==> src/rtl/registers_bank_dump_ctrl.sv <==
// -----------------------------------------------------------------------------
// registers_bank_dump_ctrl
//
// Purpose:
//   Debug-side controller for the ID-stage register bank. When a dump is
//   requested it stalls the pipeline, takes over bank read port A, and reads
//   every register in ascending address order. Each word is sent LSB byte
//   first over a valid/ready byte stream. Outside a dump, the pipeline's
//   port-A address and read enable pass straight through to the bank.
//
// Optional feature (compile-time macro REGS_DUMP_HEADER_EN):
//   When defined, a single header byte equal to REGISTERS_BANK_SIZE[7:0]
//   is sent before the register data.
//
// Byte stream handshake:
//   A byte transfers on a rising edge where o_byte_valid and i_byte_ready
//   are both high. While o_byte_valid is high and i_byte_ready is low,
//   o_byte holds its value. The stream has no timeout.
//
// Ports:
//   i_clk              system clock, rising edge
//   i_reset            asynchronous active-low reset
//   i_start            dump request, sampled only in IDLE
//   i_pipe_addr_a      pipeline port-A address (pass-through)
//   i_pipe_read_enable pipeline read enable (pass-through)
//   i_bus_a            bank port-A read data
//   i_byte_ready       stream sink ready
//   o_addr_a           address to bank port A
//   o_read_enable      read enable to bank
//   o_byte             stream data
//   o_byte_valid       stream data valid
//   o_stall            pipeline stall request
//   o_busy             dump in progress
//   o_done             one-cycle pulse at dump completion
//   o_dbg_state        current FSM state (debug)
// -----------------------------------------------------------------------------
module registers_bank_dump_ctrl #(
    parameter int REGISTERS_BANK_SIZE = 32,
    parameter int REGISTERS_SIZE      = 32,
    parameter int BYTE_SIZE           = 8
) (
    input  logic                                   i_clk,
    input  logic                                   i_reset,
    input  logic                                   i_start,
    input  logic [$clog2(REGISTERS_BANK_SIZE)-1:0] i_pipe_addr_a,
    input  logic                                   i_pipe_read_enable,
    input  logic [REGISTERS_SIZE-1:0]              i_bus_a,
    input  logic                                   i_byte_ready,
    output logic [$clog2(REGISTERS_BANK_SIZE)-1:0] o_addr_a,
    output logic                                   o_read_enable,
    output logic [BYTE_SIZE-1:0]                   o_byte,
    output logic                                   o_byte_valid,
    output logic                                   o_stall,
    output logic                                   o_busy,
    output logic                                   o_done,
    output logic [2:0]                             o_dbg_state
);

    localparam int ADDR_W = $clog2(REGISTERS_BANK_SIZE);
    localparam int BYTES  = REGISTERS_SIZE / BYTE_SIZE;
    localparam int BIDX_W = (BYTES > 1) ? $clog2(BYTES) : 1;

    localparam logic [ADDR_W-1:0] LAST_REG  = ADDR_W'(REGISTERS_BANK_SIZE - 1);
    localparam logic [BIDX_W-1:0] LAST_BYTE = BIDX_W'(BYTES - 1);

`ifdef REGS_DUMP_HEADER_EN
    localparam logic [BYTE_SIZE-1:0] HEADER_BYTE = BYTE_SIZE'(REGISTERS_BANK_SIZE);
`endif

    typedef enum logic [2:0] {
        S_IDLE   = 3'd0,
        S_READ   = 3'd1,
        S_LATCH  = 3'd2,
        S_SEND   = 3'd3,
`ifdef REGS_DUMP_HEADER_EN
        S_HEADER = 3'd5,
`endif
        S_DONE   = 3'd4
    } state_e;

    state_e                    state_q, state_d;
    logic [ADDR_W-1:0]         reg_idx_q, reg_idx_d;
    logic [BIDX_W-1:0]         byte_idx_q, byte_idx_d;
    logic [REGISTERS_SIZE-1:0] word_q, word_d;
    logic [REGISTERS_SIZE-1:0] word_shift;

    // Bytes are 8 bits wide, so the byte select is a shift by byte_idx*8.
    assign word_shift = word_q >> {byte_idx_q, 3'b000};

    always_ff @(posedge i_clk or negedge i_reset) begin
        if (!i_reset) begin
            state_q    <= S_IDLE;
            reg_idx_q  <= '0;
            byte_idx_q <= '0;
            word_q     <= '0;
        end else begin
            state_q    <= state_d;
            reg_idx_q  <= reg_idx_d;
            byte_idx_q <= byte_idx_d;
            word_q     <= word_d;
        end
    end

    always_comb begin
        state_d       = state_q;
        reg_idx_d     = reg_idx_q;
        byte_idx_d    = byte_idx_q;
        word_d        = word_q;
        o_addr_a      = reg_idx_q;
        o_read_enable = 1'b1;
        o_byte        = '0;
        o_byte_valid  = 1'b0;
        o_done        = 1'b0;

        case (state_q)
            S_IDLE: begin
                o_addr_a      = i_pipe_addr_a;
                o_read_enable = i_pipe_read_enable;
                if (i_start) begin
                    reg_idx_d  = '0;
                    byte_idx_d = '0;
`ifdef REGS_DUMP_HEADER_EN
                    state_d    = S_HEADER;
`else
                    state_d    = S_READ;
`endif
                end
            end
`ifdef REGS_DUMP_HEADER_EN
            S_HEADER: begin
                o_byte_valid = 1'b1;
                o_byte       = HEADER_BYTE;
                if (i_byte_ready) state_d = S_READ;
            end
`endif
            // One cycle of address hold covers both combinational and
            // 1-cycle registered bank reads before the data is captured.
            S_READ: state_d = S_LATCH;
            S_LATCH: begin
                word_d     = i_bus_a;
                byte_idx_d = '0;
                state_d    = S_SEND;
            end
            S_SEND: begin
                o_byte_valid = 1'b1;
                o_byte       = word_shift[BYTE_SIZE-1:0];
                if (i_byte_ready) begin
                    if (byte_idx_q != LAST_BYTE) begin
                        byte_idx_d = byte_idx_q + 1'b1;
                    end else if (reg_idx_q != LAST_REG) begin
                        reg_idx_d = reg_idx_q + 1'b1;
                        state_d   = S_READ;
                    end else begin
                        state_d = S_DONE;
                    end
                end
            end
            S_DONE: begin
                o_done  = 1'b1;
                state_d = S_IDLE;
            end
            default: state_d = S_IDLE;
        endcase
    end

    // Derived from the state register, so both drop as soon as reset hits.
    assign o_stall     = (state_q != S_IDLE);
    assign o_busy      = (state_q != S_IDLE);
    assign o_dbg_state = state_q;

endmodule

==> config.mk <==
export PLATFORM = asap7
export DESIGN_NAME = registers_bank_dump_ctrl
export DESIGN_NICKNAME = d
export VERILOG_FILES = /design/src/rtl/registers_bank_dump_ctrl.sv
export SDC_FILE = /design/constraint.sdc
export NUM_CORES = 1
export LEC_CHECK = 0
export BUFFER_PORTS_ARGS = -buffer_cell BUFx2_ASAP7_75t_R
export CAP_MARGIN = 20
export CORE_ASPECT_RATIO = 1.5
export CORE_MARGIN = 3
export CORE_UTILIZATION = 57
export CORNER = WC
export CTS_CLUSTER_DIAMETER = 10
export DETAILED_ROUTE_END_ITERATION = 7
export GPL_TIMING_DRIVEN = 0
export PLACE_DENSITY = 0.8
export SLEW_MARGIN = 20
export SYNTH_ARGS = -nofsm -noshare
export SYNTH_HDL_FRONTEND = slang
export SYNTH_SLANG_ARGS = --single-unit
export TNS_END_PERCENT = 10
==> constraint.sdc <==
# times in ps, capacitances in fF
create_clock -name i_clk -period 750 [get_ports i_clk]
set_input_delay 75 -clock i_clk [delete_from_list [all_inputs] [get_ports i_clk]]
set_output_delay 75 -clock i_clk [all_outputs]
set_load 0.5 [all_outputs]
==> impl_metrics.yaml, run 1 <==
critical_path:
  cp_max_fo: 10
  critPathArrivalTime_ps: 438
  critical_path_class: "reg -> out"
  crit_path_end_kind: "primary output"
  start_kind: "flop"
  required_ps: 675
floorplanning:
  dieArea_um2: 194.7
  num_rows: 34
  die_w_um: 12.44
  io_pins: 63
  die_h_um: 15.66
  start_util: 0.6057
  coreArea_um2: 58.50
yosys:
  synth_area_leaders: "DFFASRHQNx1, AO21x1, NOR2x1"
  netlist.area_leader.share: 0.4494
  synth_seq_area_share: 0.4494
  synth_cell_types: 33
  synth_area_um2: 35.43
  ys_seq_elements: 42
  synthCells: 258
  syn_avg_cell_area_um2: 0.1373
  yosysWarnings: 1
  yosys.area.top_type: "DFFASRHQNx1"
timing:
  setup-violations-final: 0
  period_needed_ps: 513.4
  hold_viol_final: 0
  rsz0062_at_grt: "no"
  timing.final.crit_share: 0.6845
  worstMarginPinSlew_ps: 90.48
  slew_headroom: 0.7173
  fmax_ghz: 1.948
  slew_viol_final: 0
  skew_ps: 9.607
  fin_setup_tns_ps: 0
clock_network:
  htreeDepth: 2
  numCtsBuffers: 5
  clock_path_buffers: 2
  cts_resized: 0
  cts_tree: "done"
  clkSinkCount: 42
  cts_setup_buffers: 0
  clk_latency_ps: 81
  cts.clk_slew.worst_paths_ps: 58
  cts-root-buf: "BUFx2"
drt:
  dr.pass1.iters: 4
  m3_length_um: 386
  vias: 2616
  drt-wirelength-per-cell_um: 1.872
  drc: 0
  wl_um: 822
  wl_m2_um: 245
  wl_m4_um: 137
  drtIter0Drc: 39
  ant_nets: 0
  viasPerCell: 5.959
finish:
  final_cells: 439
  layout_commonest_cell: "BUFx2"
  fin_nets: 413
  fillers: 329
  areaGrowthSynthToFinish_pct: 26.96
  diodes: 0
  layout_common_cells: "BUFx2, DFFASRHQNx1, TIEHIx1, AO21x1, NOR2x1"
  drive_gt1_frac: 0.3693
power:
  leakage_uw: 0.4412
  power_frac_clock: 0.090
  netSwitchingFraction: 0.3792
  seq_power_share: 0.319
  p_int_uw: 202.7
  peakVddDrop_uv: 1760
  combPwrFrac: 0.591
  power_switching_uw: 124.1
  p_per_area_mw_per_mm2: 7275
grt:
  grt_first_pass_wirelength_um: 1261
  grt_overflow: 0
  grt_max_degree: 18
  grt.total_usage: 0.05118
  grt_pass1_vias: 2582
min_path:
  hold_path_class: "in -> async"
status:
  status: "finished, final reports clean"
job:
  maxCapViolations: 0
placement:
  io_buffer_count: 62
  dpl.hpwl_um: 691.8
  gp_congestion: 0.5233
  dp_cells: 431
## critical path: stages (launching register included)
cell	delay (ps)
DFFASRHQNx1	93
BUFx3	46
BUFx2	69
NAND2x1	21
OA211x2	56
OA21x2	39
BUFx2	30
## final cells by class
| type | instances | area (um2) | area share |
|---|---|---|---|
| inverter | 30 | 1.429 | 0.03177 |
| sequential | 42 | 15.92 | 0.3540 |
| multi-input combinational | 165 | 16.01 | 0.3559 |
| tap | 68 | 1.983 | 0.04408 |
| clock buffer | 7 | 0.7727 | 0.01718 |
| timing repair buffer | 65 | 5.001 | 0.1112 |
| buffer | 20 | 2.027 | 0.04506 |
| tie | 42 | 1.837 | 0.04084 |
## power groups by stage
stage / combinational, uW / sequential (uW) / clock, uW
5_1_grt: 204 / 106 / 31.2
2_1_floorplan: 154 / 103 / 0
6_report: 193 / 104 / 29.6
3_3_place_gp: 191 / 106 / 0
3_5_place_dp: 194 / 106 / 0
4_1_cts: 195 / 104 / 29.7
## final timing paths
check	startpoint	endpoint	slack, ps	cells after the start
min in group i_clk	i_bus_a[10]	word_q[10]$_DFFE_PN0P_	13	2
max	byte_idx_q[0]$_DFFE_PN0P_	o_byte[5]	237	6
max reg2reg	reg_idx_q[0]$_DFFE_PN0P_	reg_idx_q[2]$_DFFE_PN0P_	375	4
min	i_reset	o_dbg_state[0]$_DFFE_PN0P_	8	2
max in group asynchronous	i_reset	word_q[29]$_DFFE_PN0P_	641	3
min reg2reg	reg_idx_q[4]$_DFFE_PN0P_	o_dbg_state[2]$_DFFE_PN0P_	109	2
## cells in the mapped netlist, drive strengths merged
cell type	number
TIEHI	1
NOR2	38
INV	30
AO211	1
DFFASRHQN	42
OR4	2
AOI21	1
NAND2	21
OA211	17
OAI21	2
AO21	41
OR2	3
AND4	4
OR3	4
OA21	9
AO32	1
AND2	9
AND5	3
AND3	4
AO221	2
AO31	1
OR5	2
BUF	20
## per-layer routing
layer | track usage | up-vias | part of all wire
M7 | 0 | - | 0
M3 | 0.09814 | 163 | 0.47
M6 | 0 | 0 | 0
M1 | - | 1040 | -
M2 | 0.08894 | 1378 | 0.30
M4 | 0.03974 | 35 | 0.17
M5 | 0.02608 | 0 | 0.064
## kinds of logic (layout without fill, tap and decap cells)
| group | Yosys count | count (layout) | share of synthesized area |
|---|---|---|---|
| buffers and inverters | 50 | 122 | 0.09753 |
| other | 1 | 42 | 0.001235 |
| and+or+nand+nor | 90 | 90 | 0.2342 |
| AOI/OAI and AO/OA | 75 | 75 | 0.2177 |
| DFF | 42 | 42 | 0.4494 |
## per-stage QoR
stage	util	hold slack, ps	setup slack [ps]	cell area, um2	power [uW]
2_1_floorplan	-	46.75	389.0	37.22	257.7
3_3_place_gp	0.7475	111.0	341.1	43.73	297.2
3_5_place_dp	0.7545	86.81	337.4	44.13	300.2
4_1_cts	0.7689	7.431	235.5	44.98	329.1
5_1_grt	0.7689	2.720	218.3	44.98	341.6
6_report	0.7689	8.137	236.6	44.98	327.2
## flip-flops by register name, indices dropped and copies added, names as in the netlist
name and cells:
o_dbg_state 3, byte_idx_q 2, word_q 32, reg_idx_q 5
## repair_timing
item	in CTS	in global routing
endpoints found under the hold margin	9	0
endpoints found under the setup margin	0	0
hold buffers	1	0
No activity file was read; power rests on OpenSTA's default activity.
==> inputs of run 2 (changes only) <==
- ABC_AREA: default -> 1
- CORE_UTILIZATION: 57 -> 55
- PLACE_DENSITY: 0.8 -> 0.78
- clock period: 750 -> 490 ps (I/O delays scaled with it)
==> run 2 against run 1 <==
Combinational power up 48%. Clock power is 58% higher. First-iteration DRC count fell by 46%. Non-clock buffer count increased by 25. Hold slack got worse by 0.17 ps. Sequential power up 53%. Clock-buffer cell count grew 1. Synthesized cell count shrank 3.5%. Sequential share of layout area shrank 1.5 points. Die area increased by 2.1%. Via count rose by 1.2%. Final area increased by 4.5%. Critical path type unchanged. Critical endpoint is now o_byte[3].
==> impl_metrics.yaml, run 2 <==
critical_path:
  critPathArrivalTime_ps: 419
  critical_path_class: "reg -> out"
  ff2ff_setup_slack_ps: 56
  cp_max_fo: 10
  start_kind: "flop"
  required_ps: 441
  crit_path_end_kind: "primary output"
timing:
  slew_viol_final: 0
  period_needed_ps: 468.3
  timing.final.crit_share: 0.9557
  fin_setup_tns_ps: 0
  worstMarginPinSlew_ps: 190.4
  setup-violations-final: 0
  hold_viol_final: 0
  slew_headroom: 0.4049
  fmax_ghz: 2.135
  skew_ps: 8.934
  rsz0062_at_grt: "no"
  setup_ws_ps: 21.71
power:
  total_power_uw: 491.4
  leakage_uw: 0.4527
  peakVddDrop_uv: 2587
  p_per_area_mw_per_mm2: 10450
clock_network:
  clock_path_buffers: 2
  htreeDepth: 2
  numCtsBuffers: 5
  clk_latency_ps: 81
  cts_tree: "done"
  cts-root-buf: "BUFx2"
  cts.clk_slew.worst_paths_ps: 58
  clkSinkCount: 42
yosys:
  synthCells: 249
  synth_seq_area_share: 0.4486
  synth_area_leaders: "DFFASRHQNx1, AO21x1, NAND2x1"
  synth_most_common_cell: "AO21x1"
  ys_seq_elements: 42
  synth_cell_types: 24
  yosysWarnings: 1
  synthTopCellsByCount: "AO21x1, DFFASRHQNx1, NAND2x1"
  syn_avg_cell_area_um2: 0.1425
  netlist.area_leader.share: 0.4486
  yosys.area.top_type: "DFFASRHQNx1"
  async_reset_ff_frac: 1.000
  synth_flop_cell: "DFFASRHQNx1"
  synth_area_um2: 35.49
placement:
  io_buffer_count: 62
  dp_worst_setup_slack_ps: 95.42
  gp_congestion: 0.5192
  dpl.hpwl_um: 651
drt:
  ant_nets: 0
  drc: 0
  dr.pass1.iters: 4
  viasPerCell: 5.732
  drtIter0Drc: 21
  drt-wirelength-per-cell_um: 1.820
  vias: 2648
  wl_um: 841
finish:
  multiInputGateArea_um2: 16.99
  largest_register: "word_q"
  layout.area.seq_um2: 15.92
  areaGrowthSynthToFinish_pct: 32.50
  fillers: 337
  drive_gt1_frac: 0.4184
  largest_register_ffs: 32
  layout_commonest_cell: "BUFx2"
  fin_nets: 433
  diodes: 0
  layout_common_cells: "BUFx2, AO21x1, NAND2x1, DFFASRHQNx1, TIEHIx1"
grt:
  grt_first_pass_wirelength_um: 1315
  grt.total_usage: 0.05142
  grt_pass1_vias: 2659
  grt_overflow: 0
  grt_max_degree: 43
status:
  status: "finished, final reports clean"
floorplanning:
  num_rows: 35
  die_h_um: 15.84
  start_util: 0.5747
  io_pins: 63
  dieArea_um2: 198.9
  coreArea_um2: 61.75
  die_w_um: 12.56
min_path:
  hold_path_class: "in -> async"
job:
  maxCapViolations: 0
## run 2: changes by cell type after synthesis, sizes merged, moves of 3 or more
cell and change:
NAND3 +6, AND2 -5, AO21 +4, OA21 +23
AND4 -4, NOR2 -29, INV -11, BUF -4
AOI21 +8, OAI21 +13, OA211 -17, AND5 -3
NAND2 +23
## run 2: routing by layer
layer / global-route usage / routed length (um) / up-vias
M7: 0 / 0 / -
M6: 0 / 0 / 0
M5: 0.02591 / 65 / 2
M4: 0.03053 / 111 / 34
M3: 0.1092 / 420 / 149
M2: 0.08579 / 244 / 1399
M1: - / - / 1064
## run 2: final cells by class
type | instances | share of cell area
Multi-Input combinational cell | 171 | 0.3612
Sequential cell | 42 | 0.3386
Timing Repair Buffer | 95 | 0.1476
Tap cell | 70 | 0.04341
Tie cell | 42 | 0.03907
Buffer | 15 | 0.03287
Inverter | 19 | 0.01984
Clock buffer | 8 | 0.01736
## run 2: path summary, 6_finish.rpt
path | startpoint | endpoint | cells past startpoint
setup / recovery | o_dbg_state[1]$_DFFE_PN0P_ | o_byte[3] | 7
hold / removal | i_reset | reg_idx_q[1]$_DFFE_PN0P_ | 2
setup reg to reg | byte_idx_q[0]$_DFFE_PN0P_ | reg_idx_q[0]$_DFFE_PN0P_ | 8
hold reg to reg | word_q[27]$_DFFE_PN0P_ | word_q[27]$_DFFE_PN0P_ | 2
max in group asynchronous | i_reset | word_q[30]$_DFFE_PN0P_ | 2
min in group i_clk | i_bus_a[10] | word_q[10]$_DFFE_PN0P_ | 3
## run 2: critical path, cell delays in order, from the launching register on
cell and delay, ps:
DFFASRHQNx1 104, BUFx6f 40, NOR2x2 27, AND2x4 36, BUFx12f 27, INVx2 37
AOI21x1 29, BUFx2 34
## run 2: per-stage QoR
stage	instances	instance area, um2	hold WS [ps]	utilization
after floorplan	290	37.28	20.75	-
after global placement	422	43.84	89.30	0.7100
after detailed placement	422	43.86	89.59	0.7103
after CTS	463	47.08	11.72	0.7625
after global routing	462	47.02	9.642	0.7615
final	462	47.02	7.971	0.7615
## run 2: cells by family after synthesis
logic type / count (synthesis) / synth area share
compound gates: 101 / 0.2818
simple gates: 70 / 0.1968
flops: 42 / 0.4486
buf+inv: 35 / 0.07149
other cells: 1 / 0.001233
## run 2: timing repair
item | CTS | global route
setup buffers | 0 | 0
gates resized for setup | 0 | 1
hold endpoints to repair | 74 | 0
setup endpoints to repair | 0 | 7
hold buffers | 33 | 0
## run 2: report_power, final
part,switching (uW),total [uW],internal [uW],leakage (uW)
clock network,24.9,46.7,21.8,0.0132
logic,145,286,140,0.334
registers,26.0,159,133,0.106
total,196,491,295,0.453
==> inputs of run 3 (changes only) <==
- CTS_BUF_LIST: default -> BUFx16f_ASAP7_75t_R
- CTS_CLUSTER_DIAMETER: 10 -> 20
==> run 3 against run 2 <==
Sequential share of layout area increased by 1.0 points. Core utilization decreased by 2.3 points. Global-route usage decreased by 0.20 points. Via count decreased by 5.2%. Clock power increased by 85%. Sequential cell count unchanged. Non-clock buffer count decreased by 32. Register-to-register slack improved by 38 ps.
==> impl_metrics.yaml, run 3 (synthesis results as in run 2) <==
status:
  status: "finished, final reports clean"
clock_network:
  cts.clk_slew.worst_paths_ps: 15
  cts-root-buf: "BUFx16f"
  htreeDepth: 2
  cts_setup_buffers: 0
  cts_hold_buf: 0
  cts_resized: 0
  clk_latency_ps: 56
  numCtsBuffers: 5
  cts_tree: "done"
  clock_path_buffers: 2
  clkSinkCount: 42
timing:
  skew_ps: 3.254
  fmax_ghz: 2.245
  worstMarginPinSlew_ps: 194.7
  slew_headroom: 0.3916
  fin_setup_tns_ps: 0
  hold_viol_final: 0
  hold_slack_ps: 23.90
  setup-violations-final: 0
  rsz0062_at_grt: "no"
  period_needed_ps: 445.4
  slew_viol_final: 0
  timing.final.crit_share: 0.9090
critical_path:
  r2r_end: "reg_idx_q[0]$_DFFE_PN0P_"
  start_kind: "flop"
  cp_max_fo: 10
  critical_path_class: "reg -> out"
  ff2ff_setup_slack_ps: 94
  crit_end: "o_byte[6]"
  worstReg2RegStart: "byte_idx_q[0]$_DFFE_PN0P_"
  critPathArrivalTime_ps: 396
  startpoint: "byte_idx_q[0]$_DFFE_PN0P_"
  crit_path_end_kind: "primary output"
  reg2reg_depth: 8
  required_ps: 441
drt:
  viasPerCell: 5.840
  vias: 2511
  drt-wirelength-per-cell_um: 1.865
  wl_m2_um: 238
  drc: 0
  m3_length_um: 384
  wl_um: 802
  drtIter0Drc: 17
  dr.pass1.iters: 4
  ant_nets: 0
  wl_m4_um: 103
finish:
  fillers: 349
  largest_register_ffs: 32
  layout.area.seq_um2: 15.92
  layout_commonest_cell: "BUFx2"
  multiInputGateArea_um2: 16.99
  drive_gt1_frac: 0.3639
  areaGrowthSynthToFinish_pct: 28.55
  diodes: 0
  largest_register: "word_q"
  layout_common_cells: "BUFx2, AO21x1, NAND2x1, DFFASRHQNx1, TIEHIx1"
  fin_nets: 401
power:
  leakage_uw: 0.4460
  p_per_area_mw_per_mm2: 11590
  peakVddDrop_uv: 3333
floorplanning:
  die_h_um: 15.84
  start_util: 0.5747
  die_w_um: 12.56
  num_rows: 35
  coreArea_um2: 61.75
  dieArea_um2: 198.9
  io_pins: 63
min_path:
  hold_path_class: "in -> async"
grt:
  grt_pass1_vias: 2514
  grt_max_degree: 43
  grt.total_usage: 0.04944
  grt_overflow: 0
  grt_first_pass_wirelength_um: 1257
placement:
  dpl.hpwl_um: 651
  gp_congestion: 0.5192
  io_buffer_count: 62
job:
  maxCapViolations: 0
-- run 3: cell count changes in the layout (fill, tap and decap cells not counted) --
cell / change
BUFx10: -1
BUFx16f: +5
BUFx2: -37
BUFx3: -1
BUFx8: -1
INVx1: +1
INVx2: +2
-- run 3: metal layers --
| metal | GRT usage | up-vias | share of wire |
|---|---|---|---|
| M1 | - | 1000 | - |
| M2 | 0.08372 | 1341 | 0.30 |
| M3 | 0.09858 | 135 | 0.48 |
| M4 | 0.03229 | 33 | 0.13 |
| M5 | 0.02894 | 2 | 0.095 |
| M6 | 0 | 0 | 0 |
| M7 | 0 | - | 0 |
-- run 3: worst min-delay path by stage --
stage / to / slack, ps / cells past startpoint
floorplan: byte_idx_q[0]$_DFFE_PN0P_ / 21 / 0
global placement: word_q[24]$_DFFE_PN0P_ / 89 / 2
detailed placement: word_q[2]$_DFFE_PN0P_ / 90 / 2
CTS: word_q[2]$_DFFE_PN0P_ / 28 / 2
global route: word_q[17]$_DFFE_PN0P_ / 27 / 2
finish: reg_idx_q[1]$_DFFE_PN0P_ / 24 / 1
-- run 3: critical path, stage by stage, from the launching register on --
cell	delay, ps
DFFASRHQNx1	79
BUFx3	43
INVx2	35
BUFx2	57
AO21x1	40
AO21x1	35
AOI21x1	17
BUFx2	32
-- run 3: cell type report --
cell class	count	share of cell area
flip-flops and latches	42	0.3490
well taps	70	0.04474
clock buffers	5	0.03516
repair buffers	62	0.09939
plain buffers	16	0.03516
multi-input cells	171	0.3723
tie cells	42	0.04027
clock inverters	3	0.003516
inverters	19	0.02045
-- run 3: stage by stage --
stage | util | cells | worst slack (ps) | power (uW) | instance area [um2]
CTS | 0.7388 | 430 | 43.13 | 533.6 | 45.62
global placement | 0.7100 | 422 | 92.93 | 442.5 | 43.84
finish | 0.7388 | 430 | 44.57 | 528.9 | 45.62
global route | 0.7388 | 430 | 30.57 | 551.6 | 45.62
detailed placement | 0.7103 | 422 | 95.42 | 445.7 | 43.86
floorplan | - | 290 | 126.2 | 389.8 | 37.28
-- run 3: report_power, final --
| part | internal, uW | switching, uW | leakage, uW |
|---|---|---|---|
| clock | 56.0 | 30.4 | 0.0371 |
| sequential | 135 | 25.9 | 0.106 |
| combinational | 138 | 144 | 0.303 |
| total | 329 | 200 | 0.446 |
